--- config.mk ---
export PLATFORM = asap7
export DESIGN_NAME = ysyx_22040895_lsu
export DESIGN_NICKNAME = d
export VERILOG_FILES = /design/src/rtl/ysyx_22040895_lsu_pkg.sv /design/src/rtl/ysyx_22040895_lsu_align.sv /design/src/rtl/ysyx_22040895_lsu.sv
export SDC_FILE = /design/constraint.sdc
export NUM_CORES = 1
export LEC_CHECK = 0
export BUFFER_PORTS_ARGS = -buffer_cell BUFx2_ASAP7_75t_R
export CAP_MARGIN = 15
export CORE_MARGIN = 2
export CORE_UTILIZATION = 40
export CORNER = WC
export CTS_CLUSTER_DIAMETER = 10
export DETAILED_ROUTE_END_ITERATION = 7
export GPL_TIMING_DRIVEN = 1
export PLACE_DENSITY = 0.7
export SYNTH_ARGS = -nofsm -noshare
export SYNTH_HDL_FRONTEND = slang
export SYNTH_HIERARCHICAL = 1
export SYNTH_MINIMUM_KEEP_SIZE = 0
export SYNTH_SLANG_ARGS = --single-unit
--- constraint.sdc ---
# times in ps, capacitances in fF
create_clock -name clk -period 1355 [get_ports clk]
set_clock_uncertainty 20 [all_clocks]
set_input_delay 67.75 -clock clk [delete_from_list [all_inputs] [get_ports clk]]
set_output_delay 67.75 -clock clk [all_outputs]
set_load 2 [all_outputs]
--- src/rtl/ysyx_22040895_lsu_pkg.sv ---
// Shared widths, encodings and alignment helper for the ysyx_22040895 load/store unit.
package ysyx_22040895_lsu_pkg;

    localparam int ysyx_22040895_slLength    = 2;
    localparam int ysyx_22040895_munitLength = 2;

    typedef enum logic [ysyx_22040895_slLength-1:0] {
        SL_NONE  = 2'b00,
        SL_STORE = 2'b01,
        SL_LOAD  = 2'b10,
        SL_LOADU = 2'b11
    } sl_e;

    typedef enum logic [ysyx_22040895_munitLength-1:0] {
        MUNIT_B = 2'b00,
        MUNIT_H = 2'b01,
        MUNIT_W = 2'b10,
        MUNIT_D = 2'b11
    } munit_e;

    typedef enum logic [1:0] {
        LSU_IDLE = 2'b00,
        LSU_REQ  = 2'b01,
        LSU_WAIT = 2'b10
    } lsu_state_e;

    // Byte-offset bits that must be zero for a naturally aligned access of this width.
    function automatic logic [2:0] offset_mask(input munit_e munit);
        case (munit)
            MUNIT_B: offset_mask = 3'b000;
            MUNIT_H: offset_mask = 3'b001;
            MUNIT_W: offset_mask = 3'b011;
            default: offset_mask = 3'b111;
        endcase
    endfunction

endpackage

--- src/rtl/ysyx_22040895_lsu_align.sv ---
// Byte-lane steering for the LSU: store strobes and data shift, load shift and extension.
module ysyx_22040895_lsu_align
    import ysyx_22040895_lsu_pkg::*;
(
    input  logic [1:0]  wr_munit,
    input  logic [2:0]  wr_off,
    input  logic [63:0] wr_data,
    output logic [7:0]  wr_strb,
    output logic [63:0] wr_data_sh,
    input  logic [1:0]  rd_munit,
    input  logic [2:0]  rd_off,
    input  logic        rd_signed,
    input  logic [63:0] rd_data,
    output logic [63:0] rd_result
);

    logic [7:0]  strb_base;
    logic [63:0] rd_sh;

    // NOTE: every always_comb output gets a default first so no latch is inferred.
    always_comb begin
        strb_base = 8'h01;
        case (munit_e'(wr_munit))
            MUNIT_B: strb_base = 8'h01;
            MUNIT_H: strb_base = 8'h03;
            MUNIT_W: strb_base = 8'h0f;
            MUNIT_D: strb_base = 8'hff;
            default: strb_base = 8'h01;
        endcase
    end

    assign wr_strb    = strb_base << wr_off;
    assign wr_data_sh = wr_data << {wr_off, 3'b000};
    assign rd_sh      = rd_data >> {rd_off, 3'b000};

    always_comb begin
        rd_result = rd_sh;
        case (munit_e'(rd_munit))
            MUNIT_B: rd_result = {{56{rd_signed & rd_sh[7]}},  rd_sh[7:0]};
            MUNIT_H: rd_result = {{48{rd_signed & rd_sh[15]}}, rd_sh[15:0]};
            MUNIT_W: rd_result = {{32{rd_signed & rd_sh[31]}}, rd_sh[31:0]};
            MUNIT_D: rd_result = rd_sh;
            default: rd_result = rd_sh;
        endcase
    end

endmodule

--- src/rtl/ysyx_22040895_lsu.sv ---
// Load/store unit: request/response handshake to data memory with pipeline stall.
// Define YSYX_22040895_MISALIGN_CHECK_EN to flag misaligned accesses instead of force-aligning them.
module ysyx_22040895_lsu
    import ysyx_22040895_lsu_pkg::*;
#(
    parameter int ADDR_W = 64,
    parameter int DATA_W = 64
) (
    input  logic                               clk,
    input  logic                               rst,
    input  logic                               valid_i_lsu,
    input  logic [ysyx_22040895_slLength-1:0]  sl_i_lsu,
    input  logic [ysyx_22040895_munitLength-1:0] munit_i_lsu,
    input  logic [ADDR_W-1:0]                  addr_i_lsu,
    input  logic [DATA_W-1:0]                  wdata_i_lsu,
    output logic                               stall_o_lsu,
    output logic                               done_o_lsu,
    output logic [DATA_W-1:0]                  rdata_o_lsu,
    output logic                               misalign_o_lsu,
    output logic                               mem_req_o_lsu,
    output logic                               mem_we_o_lsu,
    output logic [ADDR_W-1:0]                  mem_addr_o_lsu,
    output logic [DATA_W-1:0]                  mem_wdata_o_lsu,
    output logic [7:0]                         mem_wstrb_o_lsu,
    input  logic                               mem_gnt_i_lsu,
    input  logic                               mem_rvalid_i_lsu,
    input  logic [DATA_W-1:0]                  mem_rdata_i_lsu
);

    lsu_state_e        state_q, state_d;
    sl_e               sl_q;
    munit_e            munit_q;
    logic [2:0]        off_q;
    logic [ADDR_W-1:0] addr_q;
    logic [DATA_W-1:0] wdata_q;
    logic [7:0]        wstrb_q;
    logic              done_q, done_d;
    logic [DATA_W-1:0] rdata_q;

    logic              op_valid, aligned, accept;
    logic [2:0]        off_eff;
    logic [7:0]        wr_strb;
    logic [DATA_W-1:0] wr_data_sh, rd_result;

    // done_q blocks re-accepting the instruction that is still presented in its completion cycle.
    assign op_valid = (state_q == LSU_IDLE) & valid_i_lsu
                    & (sl_e'(sl_i_lsu) != SL_NONE) & ~done_q;

`ifdef YSYX_22040895_MISALIGN_CHECK_EN
    logic misalign_q;

    assign aligned = (addr_i_lsu[2:0] & offset_mask(munit_e'(munit_i_lsu))) == 3'b000;
    assign off_eff = addr_i_lsu[2:0];

    always_ff @(posedge clk or negedge rst) begin
        if (!rst) misalign_q <= 1'b0;
        else      misalign_q <= op_valid & ~aligned & ~misalign_q;
    end

    assign misalign_o_lsu = misalign_q;
`else
    assign aligned        = 1'b1;
    assign off_eff        = addr_i_lsu[2:0] & ~offset_mask(munit_e'(munit_i_lsu));
    assign misalign_o_lsu = 1'b0;
`endif

    assign accept = op_valid & aligned;

    ysyx_22040895_lsu_align u_align (
        .wr_munit   (munit_i_lsu),
        .wr_off     (off_eff),
        .wr_data    (wdata_i_lsu),
        .wr_strb    (wr_strb),
        .wr_data_sh (wr_data_sh),
        .rd_munit   (munit_q),
        .rd_off     (off_q),
        .rd_signed  (sl_q == SL_LOAD),
        .rd_data    (mem_rdata_i_lsu),
        .rd_result  (rd_result)
    );

    always_comb begin
        state_d = state_q;
        done_d  = 1'b0;
        case (state_q)
            LSU_IDLE: if (accept) state_d = LSU_REQ;
            LSU_REQ: begin
                if (mem_gnt_i_lsu) begin
                    state_d = (sl_q == SL_STORE) ? LSU_IDLE : LSU_WAIT;
                    done_d  = (sl_q == SL_STORE);
                end
            end
            LSU_WAIT: begin
                if (mem_rvalid_i_lsu) begin
                    state_d = LSU_IDLE;
                    done_d  = 1'b1;
                end
            end
            default: state_d = LSU_IDLE;
        endcase
    end

    // NOTE: the capture registers are reset too, so every mem output reads 0 straight out of reset.
    always_ff @(posedge clk or negedge rst) begin
        if (!rst) begin
            state_q <= LSU_IDLE;
            done_q  <= 1'b0;
            rdata_q <= '0;
            sl_q    <= SL_NONE;
            munit_q <= MUNIT_B;
            off_q   <= 3'b000;
            addr_q  <= '0;
            wdata_q <= '0;
            wstrb_q <= 8'h00;
        end else begin
            state_q <= state_d;
            done_q  <= done_d;
            if (state_q == LSU_WAIT && mem_rvalid_i_lsu) rdata_q <= rd_result;
            if (accept) begin
                sl_q    <= sl_e'(sl_i_lsu);
                munit_q <= munit_e'(munit_i_lsu);
                off_q   <= off_eff;
                addr_q  <= {addr_i_lsu[ADDR_W-1:3], 3'b000};
                wdata_q <= wr_data_sh;
                wstrb_q <= wr_strb;
            end
        end
    end

    assign stall_o_lsu     = (state_q != LSU_IDLE) | accept;
    assign done_o_lsu      = done_q;
    assign rdata_o_lsu     = rdata_q;
    assign mem_req_o_lsu   = (state_q == LSU_REQ);
    assign mem_we_o_lsu    = (state_q == LSU_REQ) & (sl_q == SL_STORE);
    assign mem_addr_o_lsu  = addr_q;
    assign mem_wdata_o_lsu = wdata_q;
    assign mem_wstrb_o_lsu = wstrb_q;

endmodule

==> impl_metrics.py, run 1 <==
metrics = {
    "run_status": {
        "run_status": "finished clean",
    },
    "logic_synthesis": {
        "synthCells": 1706,
        "ys_seq_elements": 207,
        "largest_cells_by_area_after_synthesis": "DFFASRHQNx1_ASAP7_75t_R (37%), AO21x1_ASAP7_75t_R (8.0%), AND3x1_ASAP7_75t_R (6.5%)",
        "ys.flop_type": "DFFASRHQNx1_ASAP7_75t_R",
        "synth_commonest_cells": "INVx1_ASAP7_75t_R (259), DFFASRHQNx1_ASAP7_75t_R (207), AO21x1_ASAP7_75t_R (193), AND3x1_ASAP7_75t_R (156), AND2x2_ASAP7_75t_R (138)",
        "synth_sequential_area_ratio_pct": 37.1,
        "syn_area_um2": 211,
        "yosysMostFrequentCell": "INVx1_ASAP7_75t_R",
        "synth.largest_area_cell": "DFFASRHQNx1_ASAP7_75t_R",
        "syn-mean-instance-area_um2": 0.124,
        "synth_async_sr_flop_share_pct": 100,
        "synth-warning-count": 33,
        "post_synth_num_cell_types": 37,
        "yosysTopAreaCellShare_pct": 37.1,
    },
    "drt": {
        "m4RoutedLength_um": 872,
        "wirelength_um": 6790,
        "drtAntennaViolNets": 0,
        "drt_iter0_markers": 637,
        "detail_route.vias_per_cell": 7.58,
        "detailroute.wirelength.m3_um": 3350,
        "drc": 0,
        "first_pass_iters": 5,
        "num_vias": 18900,
        "route.layer.m2.wl_um": 2140,
        "wl_per_cell_um": 2.73,
        "top_layer": "M5",
    },
    "timing": {
        "finalWorstPathRequiredPeriod_ps": 888,
        "finish_stage_setup_viols": 0,
        "finalHoldViolations": 0,
        "report.final.slew_viol_count": 0,
        "rsz0062_at_grt": "no",
        "final.period_utilization_pct": 65.5,
        "slew_headroom_pct": 6.77,
        "worst_pin_slew_ps": 298,
        "fin_tns_setup_ps": 0,
        "maxClockFrequency_mhz": 1130,
    },
    "die": {
        "rows": 84,
        "start_util_pct": 40.7,
        "die_area_um2": 728,
        "ios": 406,
        "core_area_um2": 519,
        "die_x_um": 27.0,
        "die-height_um": 27.0,
    },
    "clock_network": {
        "cts_max_path_bufs": 3,
        "cts_made_buffers": 17,
        "numClockSinks": 207,
        "cts_tree": "done",
        "cts_max_level": 1,
        "cts_root_buffer": "BUFx8_ASAP7_75t_R",
        "clkLatencyLatePin_ps": 124,
        "post-cts-setup-buffer-count": 0,
        "cts_hold_repair.buffers": 130,
        "worst_setup_hold_path_clk_slew_ps": 22,
    },
    "grt": {
        "grt_first_pass_wirelength_um": 9870,
        "first_global_vias": 16600,
        "gr-total-overflow": 0,
        "grt_use_total_pct": 10.7,
        "grt_max_degree": 104,
    },
    "worst_setup_path": {
        "critPathRequiredTime_ps": 1420,
        "critical_path.startpoint_type": "flip-flop",
        "worst-path-max-fanout": 60,
        "crit_chain": "INVx3 -> INVx3 -> AND2x2 -> AOI22x1 -> AND5x2 -> BUFx2 -> AO21x2 -> AND4x1 -> AO21x1",
        "setup.worst_path.class": "reg2reg",
        "rrSetupSlack_ps": 467,
        "critical_path.reg2reg.endpoint": "rdata_o_lsu[14]",
        "critical_path.reg2reg.startpoint": "off_q[0]",
        "cp.arrival_ps": 953,
        "worstSetupEndpointType": "flip-flop",
        "cp_slowest_cell": "BUFx2_ASAP7_75t_R",
        "worst-r2r-cell-count": 9,
        "worst_path_largest_cell_delay_ps": 135,
        "library_cell_appearing_most_often_on_the_critical_path": "INVx3_ASAP7_75t_R",
    },
    "run": {
        "maxcap_violations": 0,
    },
    "pwr": {
        "switching_power_mw": 0.359,
        "clock_power_share_pct": 14.6,
        "switching_power_share_of_the_total_pct": 40.2,
        "sequentialPowerShare_pct": 26.9,
        "leakage_power_summed_over_all_cells_nw": 2730,
        "max-vdd-ir-drop_mv": 1.22,
        "power_frac_comb_pct": 58.5,
        "intPower_mw": 0.533,
        "power_density_mw_per_mm2": 3470,
    },
    "min_path": {
        "holdPathEnd": "mem_addr_o_lsu[34]",
        "holdCritStartpoint": "addr_i_lsu[34]",
        "min_delay_path_depth": 4,
        "hp-class": "in2reg",
    },
    "place": {
        "dpl_cell_area_um2": 241,
        "dp.final_hpwl_um": 5040,
        "port_bufs": 401,
        "place.gp.congestion": 0.602,
    },
    "finish": {
        "finalNetCount": 2515,
        "synthToLayoutAreaGrowth_pct": 22.0,
        "antenna_cells_inserted": 0,
        "post-route-cell-area_um2": 258,
        "layout-drive-gt1-share_pct": 43.0,
    },
}
-- critical path, delay by kind of cell (launching register included) --
| family | cells | cell delay, ps |
|---|---|---|
| AOI/OAI and AO/OA | 3 | 126 |
| buffers and inverters | 3 | 352 |
| DFF | 1 | 98 |
| and+or+nand+nor | 3 | 201 |
-- per-layer routing --
metal  vias up  global-route usage [%]
M7           -                       0
M6           0                       0
M5           0                    3.54
M4         344                    4.59
M3        1665                    22.5
M2       10100                    21.2
M1        6754                       -
-- worst max-delay path by stage --
stage                       to  slack [ps]  startpoint  cells past startpoint
6_report       rdata_o_lsu[14]         467    off_q[0]                      9
2_1_floorplan  rdata_o_lsu[23]         815    off_q[1]                     11
4_1_cts        rdata_o_lsu[14]         500    off_q[0]                      9
3_5_place_dp   rdata_o_lsu[14]         510    off_q[0]                      9
3_3_place_gp   rdata_o_lsu[14]         515    off_q[0]                      9
5_1_grt        rdata_o_lsu[14]         454    off_q[0]                      9
-- power groups by stage --
stage                     sequential (mW)  clock, mW  combinational [mW]
after floorplan                     0.239          0               0.411
after global placement              0.243          0               0.511
after detailed placement            0.243          0               0.515
after CTS                           0.240      0.132               0.522
after global routing                0.243      0.137               0.547
final                               0.240      0.131               0.523
-- cell usage in the layout (no fill, tap or decap), types with 17 or more instances in the layout --
cell type | Yosys | layout
AND2x2_ASAP7_75t_R | 138 | 138
AND3x1_ASAP7_75t_R | 156 | 156
AND4x1_ASAP7_75t_R | 66 | 66
AO21x1_ASAP7_75t_R | 193 | 193
AO21x2_ASAP7_75t_R | 97 | 97
AOI211x1_ASAP7_75t_R | 30 | 30
AOI21x1_ASAP7_75t_R | 49 | 49
BUFx2_ASAP7_75t_R | 130 | 546
DFFASRHQNx1_ASAP7_75t_R | 207 | 207
INVx1_ASAP7_75t_R | 259 | 252
NAND2x1_ASAP7_75t_R | 74 | 74
NOR2x1_ASAP7_75t_R | 17 | 17
OA211x2_ASAP7_75t_R | 62 | 62
OA21x2_ASAP7_75t_R | 55 | 55
OR4x1_ASAP7_75t_R | 17 | 17
TIEHIx1_ASAP7_75t_R | 1 | 207
-- through the flow --
stage | total power, mW | instances | utilization, % | hold slack (ps) | setup WS (ps)
after floorplan | 0.651 | 1915 | - | 19.5 | 815
after global placement | 0.754 | 2330 | 46.4 | 79.9 | 515
after detailed placement | 0.758 | 2330 | 46.4 | 77.9 | 510
after CTS | 0.895 | 2488 | 49.6 | 0.335 | 500
after global routing | 0.927 | 2491 | 49.7 | 1.62 | 454
final | 0.895 | 2491 | 49.7 | 6.68 | 467
-- flip-flops by register name (all words and copies together) (netlist names) --
name and flops:
mem_addr_o_lsu 61, done_o_lsu 1, sl_q 2, mem_wdata_o_lsu 64
rdata_o_lsu 64, state_q 2, off_q 3, munit_q 2
mem_wstrb_o_lsu 8
-- cells by family (layout without fill, tap and decap cells) --
| family | count (synthesis) | count (layout) | share of synthesized area [%] |
|---|---|---|---|
| compound gates | 527 | 527 | 26.7 |
| buf+inv | 435 | 843 | 12.8 |
| other cells | 2 | 211 | 0.0414 |
| simple gates | 535 | 535 | 23.3 |
| flops | 207 | 207 | 37.1 |
-- cell type report --
class,instances,area [um2]
clock inverters,7,1.55
well taps,168,4.90
tie cells,211,9.23
clock buffers,21,5.61
multi-input cells,1062,106
flip-flops and latches,207,78.5
repair buffers,554,40.8
fillers,2705,261
inverters,261,11.6
Power figures use the tool's default switching activity.
==> inputs of run 2 (changes only) <==
Settings changed: ABC_AREA set to 1, PLACE_DENSITY 0.7 to 0.69.
Clock period 1355 ps to 840 ps, I/O delays scaled along.
==> run 2 against run 1 <==
  * Die area grew 12%
  * First-iteration DRC count down 22%
  * Sequential share of layout area shrank 4.3 points
  * Via count up 3.1%
  * Sequential cell count stayed put
==> impl_metrics.py, run 2 <==
metrics = {
    "place": {
        "pre_cts_slack_ps": 125,
        "port_bufs": 401,
        "place.gp.congestion": 0.591,
        "dp.final_hpwl_um": 5360,
        "dpl_cell_area_um2": 275,
        "placedCellCount": 2613,
    },
    "timing": {
        "final.period_utilization_pct": 86.4,
        "finalWorstPathRequiredPeriod_ps": 725,
        "fin_tns_setup_ps": 0,
        "min_hold_slack_ps": 6.64,
        "maxClockFrequency_mhz": 1380,
        "slew_headroom_pct": 4.35,
        "report.final.slew_viol_count": 0,
        "finish_stage_setup_viols": 0,
        "rsz0062_at_grt": "no",
        "worst_pin_slew_ps": 306,
        "finalHoldViolations": 0,
        "setup_slack_ps": 115,
    },
    "finish": {
        "layout.cells.most_common": "BUFx2_ASAP7_75t_R",
        "antenna_cells_inserted": 0,
        "synthToLayoutAreaGrowth_pct": 25.1,
        "layout_common_cells": "BUFx2_ASAP7_75t_R (655), NAND2x1_ASAP7_75t_R (488), INVx1_ASAP7_75t_R (248)",
        "finalNetCount": 2894,
        "final_core_util_pct": 50.6,
        "post-route-cell-area_um2": 300,
        "nFillCells": 3009,
        "layout-drive-gt1-share_pct": 33.1,
        "number_of_standard_cells_in_the_final_layout_excluding_fillers": 2885,
    },
    "clock_network": {
        "post-cts-setup-buffer-count": 0,
        "worst_setup_hold_path_clk_slew_ps": 22,
        "cts_max_level": 1,
        "cts_max_path_bufs": 3,
        "numClockSinks": 207,
        "cts_root_buffer": "BUFx8_ASAP7_75t_R",
        "cts_tree": "done",
        "cts_made_buffers": 18,
        "clkLatencyLatePin_ps": 127,
    },
    "min_path": {
        "holdCritStartpoint": "addr_i_lsu[19]",
        "min_delay_path_depth": 6,
        "holdPathEnd": "mem_addr_o_lsu[19]",
        "hp-class": "in2reg",
    },
    "die": {
        "die_x_um": 28.5,
        "rows": 90,
        "start_util_pct": 40.5,
        "ios": 406,
        "die_area_um2": 812,
        "die-height_um": 28.5,
        "core_area_um2": 593,
    },
    "run": {
        "maxcap_violations": 0,
    },
    "worst_setup_path": {
        "critical_path.startpoint_type": "flip-flop",
        "worst-path-max-fanout": 46,
        "critical_path.reg2reg.startpoint": "off_q[0]",
        "setup.worst_path.class": "reg2reg",
        "worstSetupEndpointType": "flip-flop",
        "worst-r2r-cell-count": 11,
        "critPathRequiredTime_ps": 908,
        "cp.arrival_ps": 793,
        "rrSetupSlack_ps": 115,
        "critical_path.reg2reg.endpoint": "rdata_o_lsu[48]",
    },
    "logic_synthesis": {
        "post_synth_fa_ha_maj_area_fraction_pct": 0,
        "yosysTopAreaCellShare_pct": 32.7,
        "ys_seq_elements": 207,
        "synth_async_sr_flop_share_pct": 100,
        "synth.largest_area_cell": "DFFASRHQNx1_ASAP7_75t_R",
        "syn_area_um2": 240,
        "synth_sequential_area_ratio_pct": 32.7,
        "post_synth_num_cell_types": 36,
        "synth_commonest_cells": "NAND2x1_ASAP7_75t_R (488), INVx1_ASAP7_75t_R (255), DFFASRHQNx1_ASAP7_75t_R (207), OAI21x1_ASAP7_75t_R (159), NAND3x1_ASAP7_75t_R (140)",
        "synth_comb_area_leader": "simple AND/OR/NAND/NOR gates",
        "ys.flop_type": "DFFASRHQNx1_ASAP7_75t_R",
        "yosys.area_share.xor_xnor_pct": 0,
        "synthesized_area_fraction_occupied_by_ao_oa_aoi_and_oai_cells_pct": 19.8,
        "synth-warning-count": 33,
        "synth_simple_gate_area_share_pct": 37.4,
        "syn-mean-instance-area_um2": 0.124,
        "largest_cells_by_area_after_synthesis": "DFFASRHQNx1_ASAP7_75t_R (33%), NAND2x1_ASAP7_75t_R (18%), NAND3x1_ASAP7_75t_R (9.4%)",
        "yosysMostFrequentCell": "NAND2x1_ASAP7_75t_R",
        "synthCells": 1934,
    },
    "drt": {
        "drt_iter0_markers": 499,
        "wl_per_cell_um": 2.45,
        "first_pass_iters": 5,
        "drtAntennaViolNets": 0,
        "num_vias": 19500,
        "detail_route.vias_per_cell": 6.74,
        "wirelength_um": 7060,
        "drc": 0,
    },
    "pwr": {
        "power_density_mw_per_mm2": 5420,
        "sequentialPowerShare_pct": 25.6,
        "totalPowerFinal_mw": 1.63,
        "power_frac_comb_pct": 60.6,
        "switching_power_mw": 0.768,
        "intPower_mw": 0.855,
        "max-vdd-ir-drop_mv": 1.99,
        "clock_power_share_pct": 13.9,
        "leakage_power_summed_over_all_cells_nw": 2950,
        "switching_power_share_of_the_total_pct": 47.2,
    },
    "grt": {
        "gr-total-overflow": 0,
        "grt_first_pass_wirelength_um": 10500,
        "grt_max_degree": 73,
        "first_global_vias": 18400,
        "grt_use_total_pct": 10.2,
    },
    "run_status": {
        "run_status": "finished clean",
    },
}
==> run 2: metal layers <==
metal / wire (um) / track usage (%) / vias to the layer above
M1: - / - / 7351
M2: 2290 / 20.4 / 10600
M3: 3540 / 21.9 / 1189
M4: 827 / 4.17 / 280
M5: 402 / 3.16 / 2
M6: 0 / 0 / 0
M7: 0 / 0 / -
==> run 2: worst max path at each step <==
stage | startpoint | end | slack, ps | cells after the start
floorplan | off_q[1] | rdata_o_lsu[35] | 362 | 12
global placement | off_q[0] | rdata_o_lsu[39] | 142 | 11
detailed placement | off_q[0] | rdata_o_lsu[48] | 125 | 11
CTS | off_q[0] | rdata_o_lsu[43] | 120 | 11
global route | off_q[0] | rdata_o_lsu[48] | 96 | 11
finish | off_q[0] | rdata_o_lsu[48] | 115 | 11
==> run 2: what timing repair did <==
item | CTS | global route
endpoints found under the hold margin | 159 | 0
endpoints found under the setup margin | 0 | 0
hold buffers | 240 | 0
==> run 2: cells by family after synthesis <==
logic type	Yosys count
flip-flops	207
other	2
AND/OR/NAND/NOR	880
buffers and inverters	406
AO/OA/AOI/OAI	439
==> run 2: final cells by class <==
type,count,area (um2),area share (%)
inverter,260,11.8,3.92
multi-input combinational,1319,137,45.7
sequential,207,78.5,26.1
clock inverter,8,1.81,0.602
tie,211,9.23,3.07
tap,180,5.25,1.75
timing repair buffer,676,50.3,16.8
clock buffer,24,6.11,2.03
==> run 2: power groups by stage <==
stage	logic (mW)	clock network (mW)	registers [mW]
final	0.985	0.226	0.416
after global routing	1.03	0.236	0.421
after global placement	0.944	0	0.419
after floorplan	0.747	0	0.410
after detailed placement	0.952	0	0.420
after CTS	0.986	0.228	0.416
==> run 2: critical path: stages, from the launching register on <==
cell	delay, ps
DFFASRHQNx1_ASAP7_75t_R	97
INVx3_ASAP7_75t_R	53
BUFx3_ASAP7_75t_R	115
NAND2x1_ASAP7_75t_R	45
AOI21x1_ASAP7_75t_R	27
OAI21x1_ASAP7_75t_R	27
AOI21x1_ASAP7_75t_R	45
NOR2x2_ASAP7_75t_R	76
BUFx5_ASAP7_75t_R	85
NAND2x1_ASAP7_75t_R	32
NAND2x1_ASAP7_75t_R	22
OAI21x1_ASAP7_75t_R	19
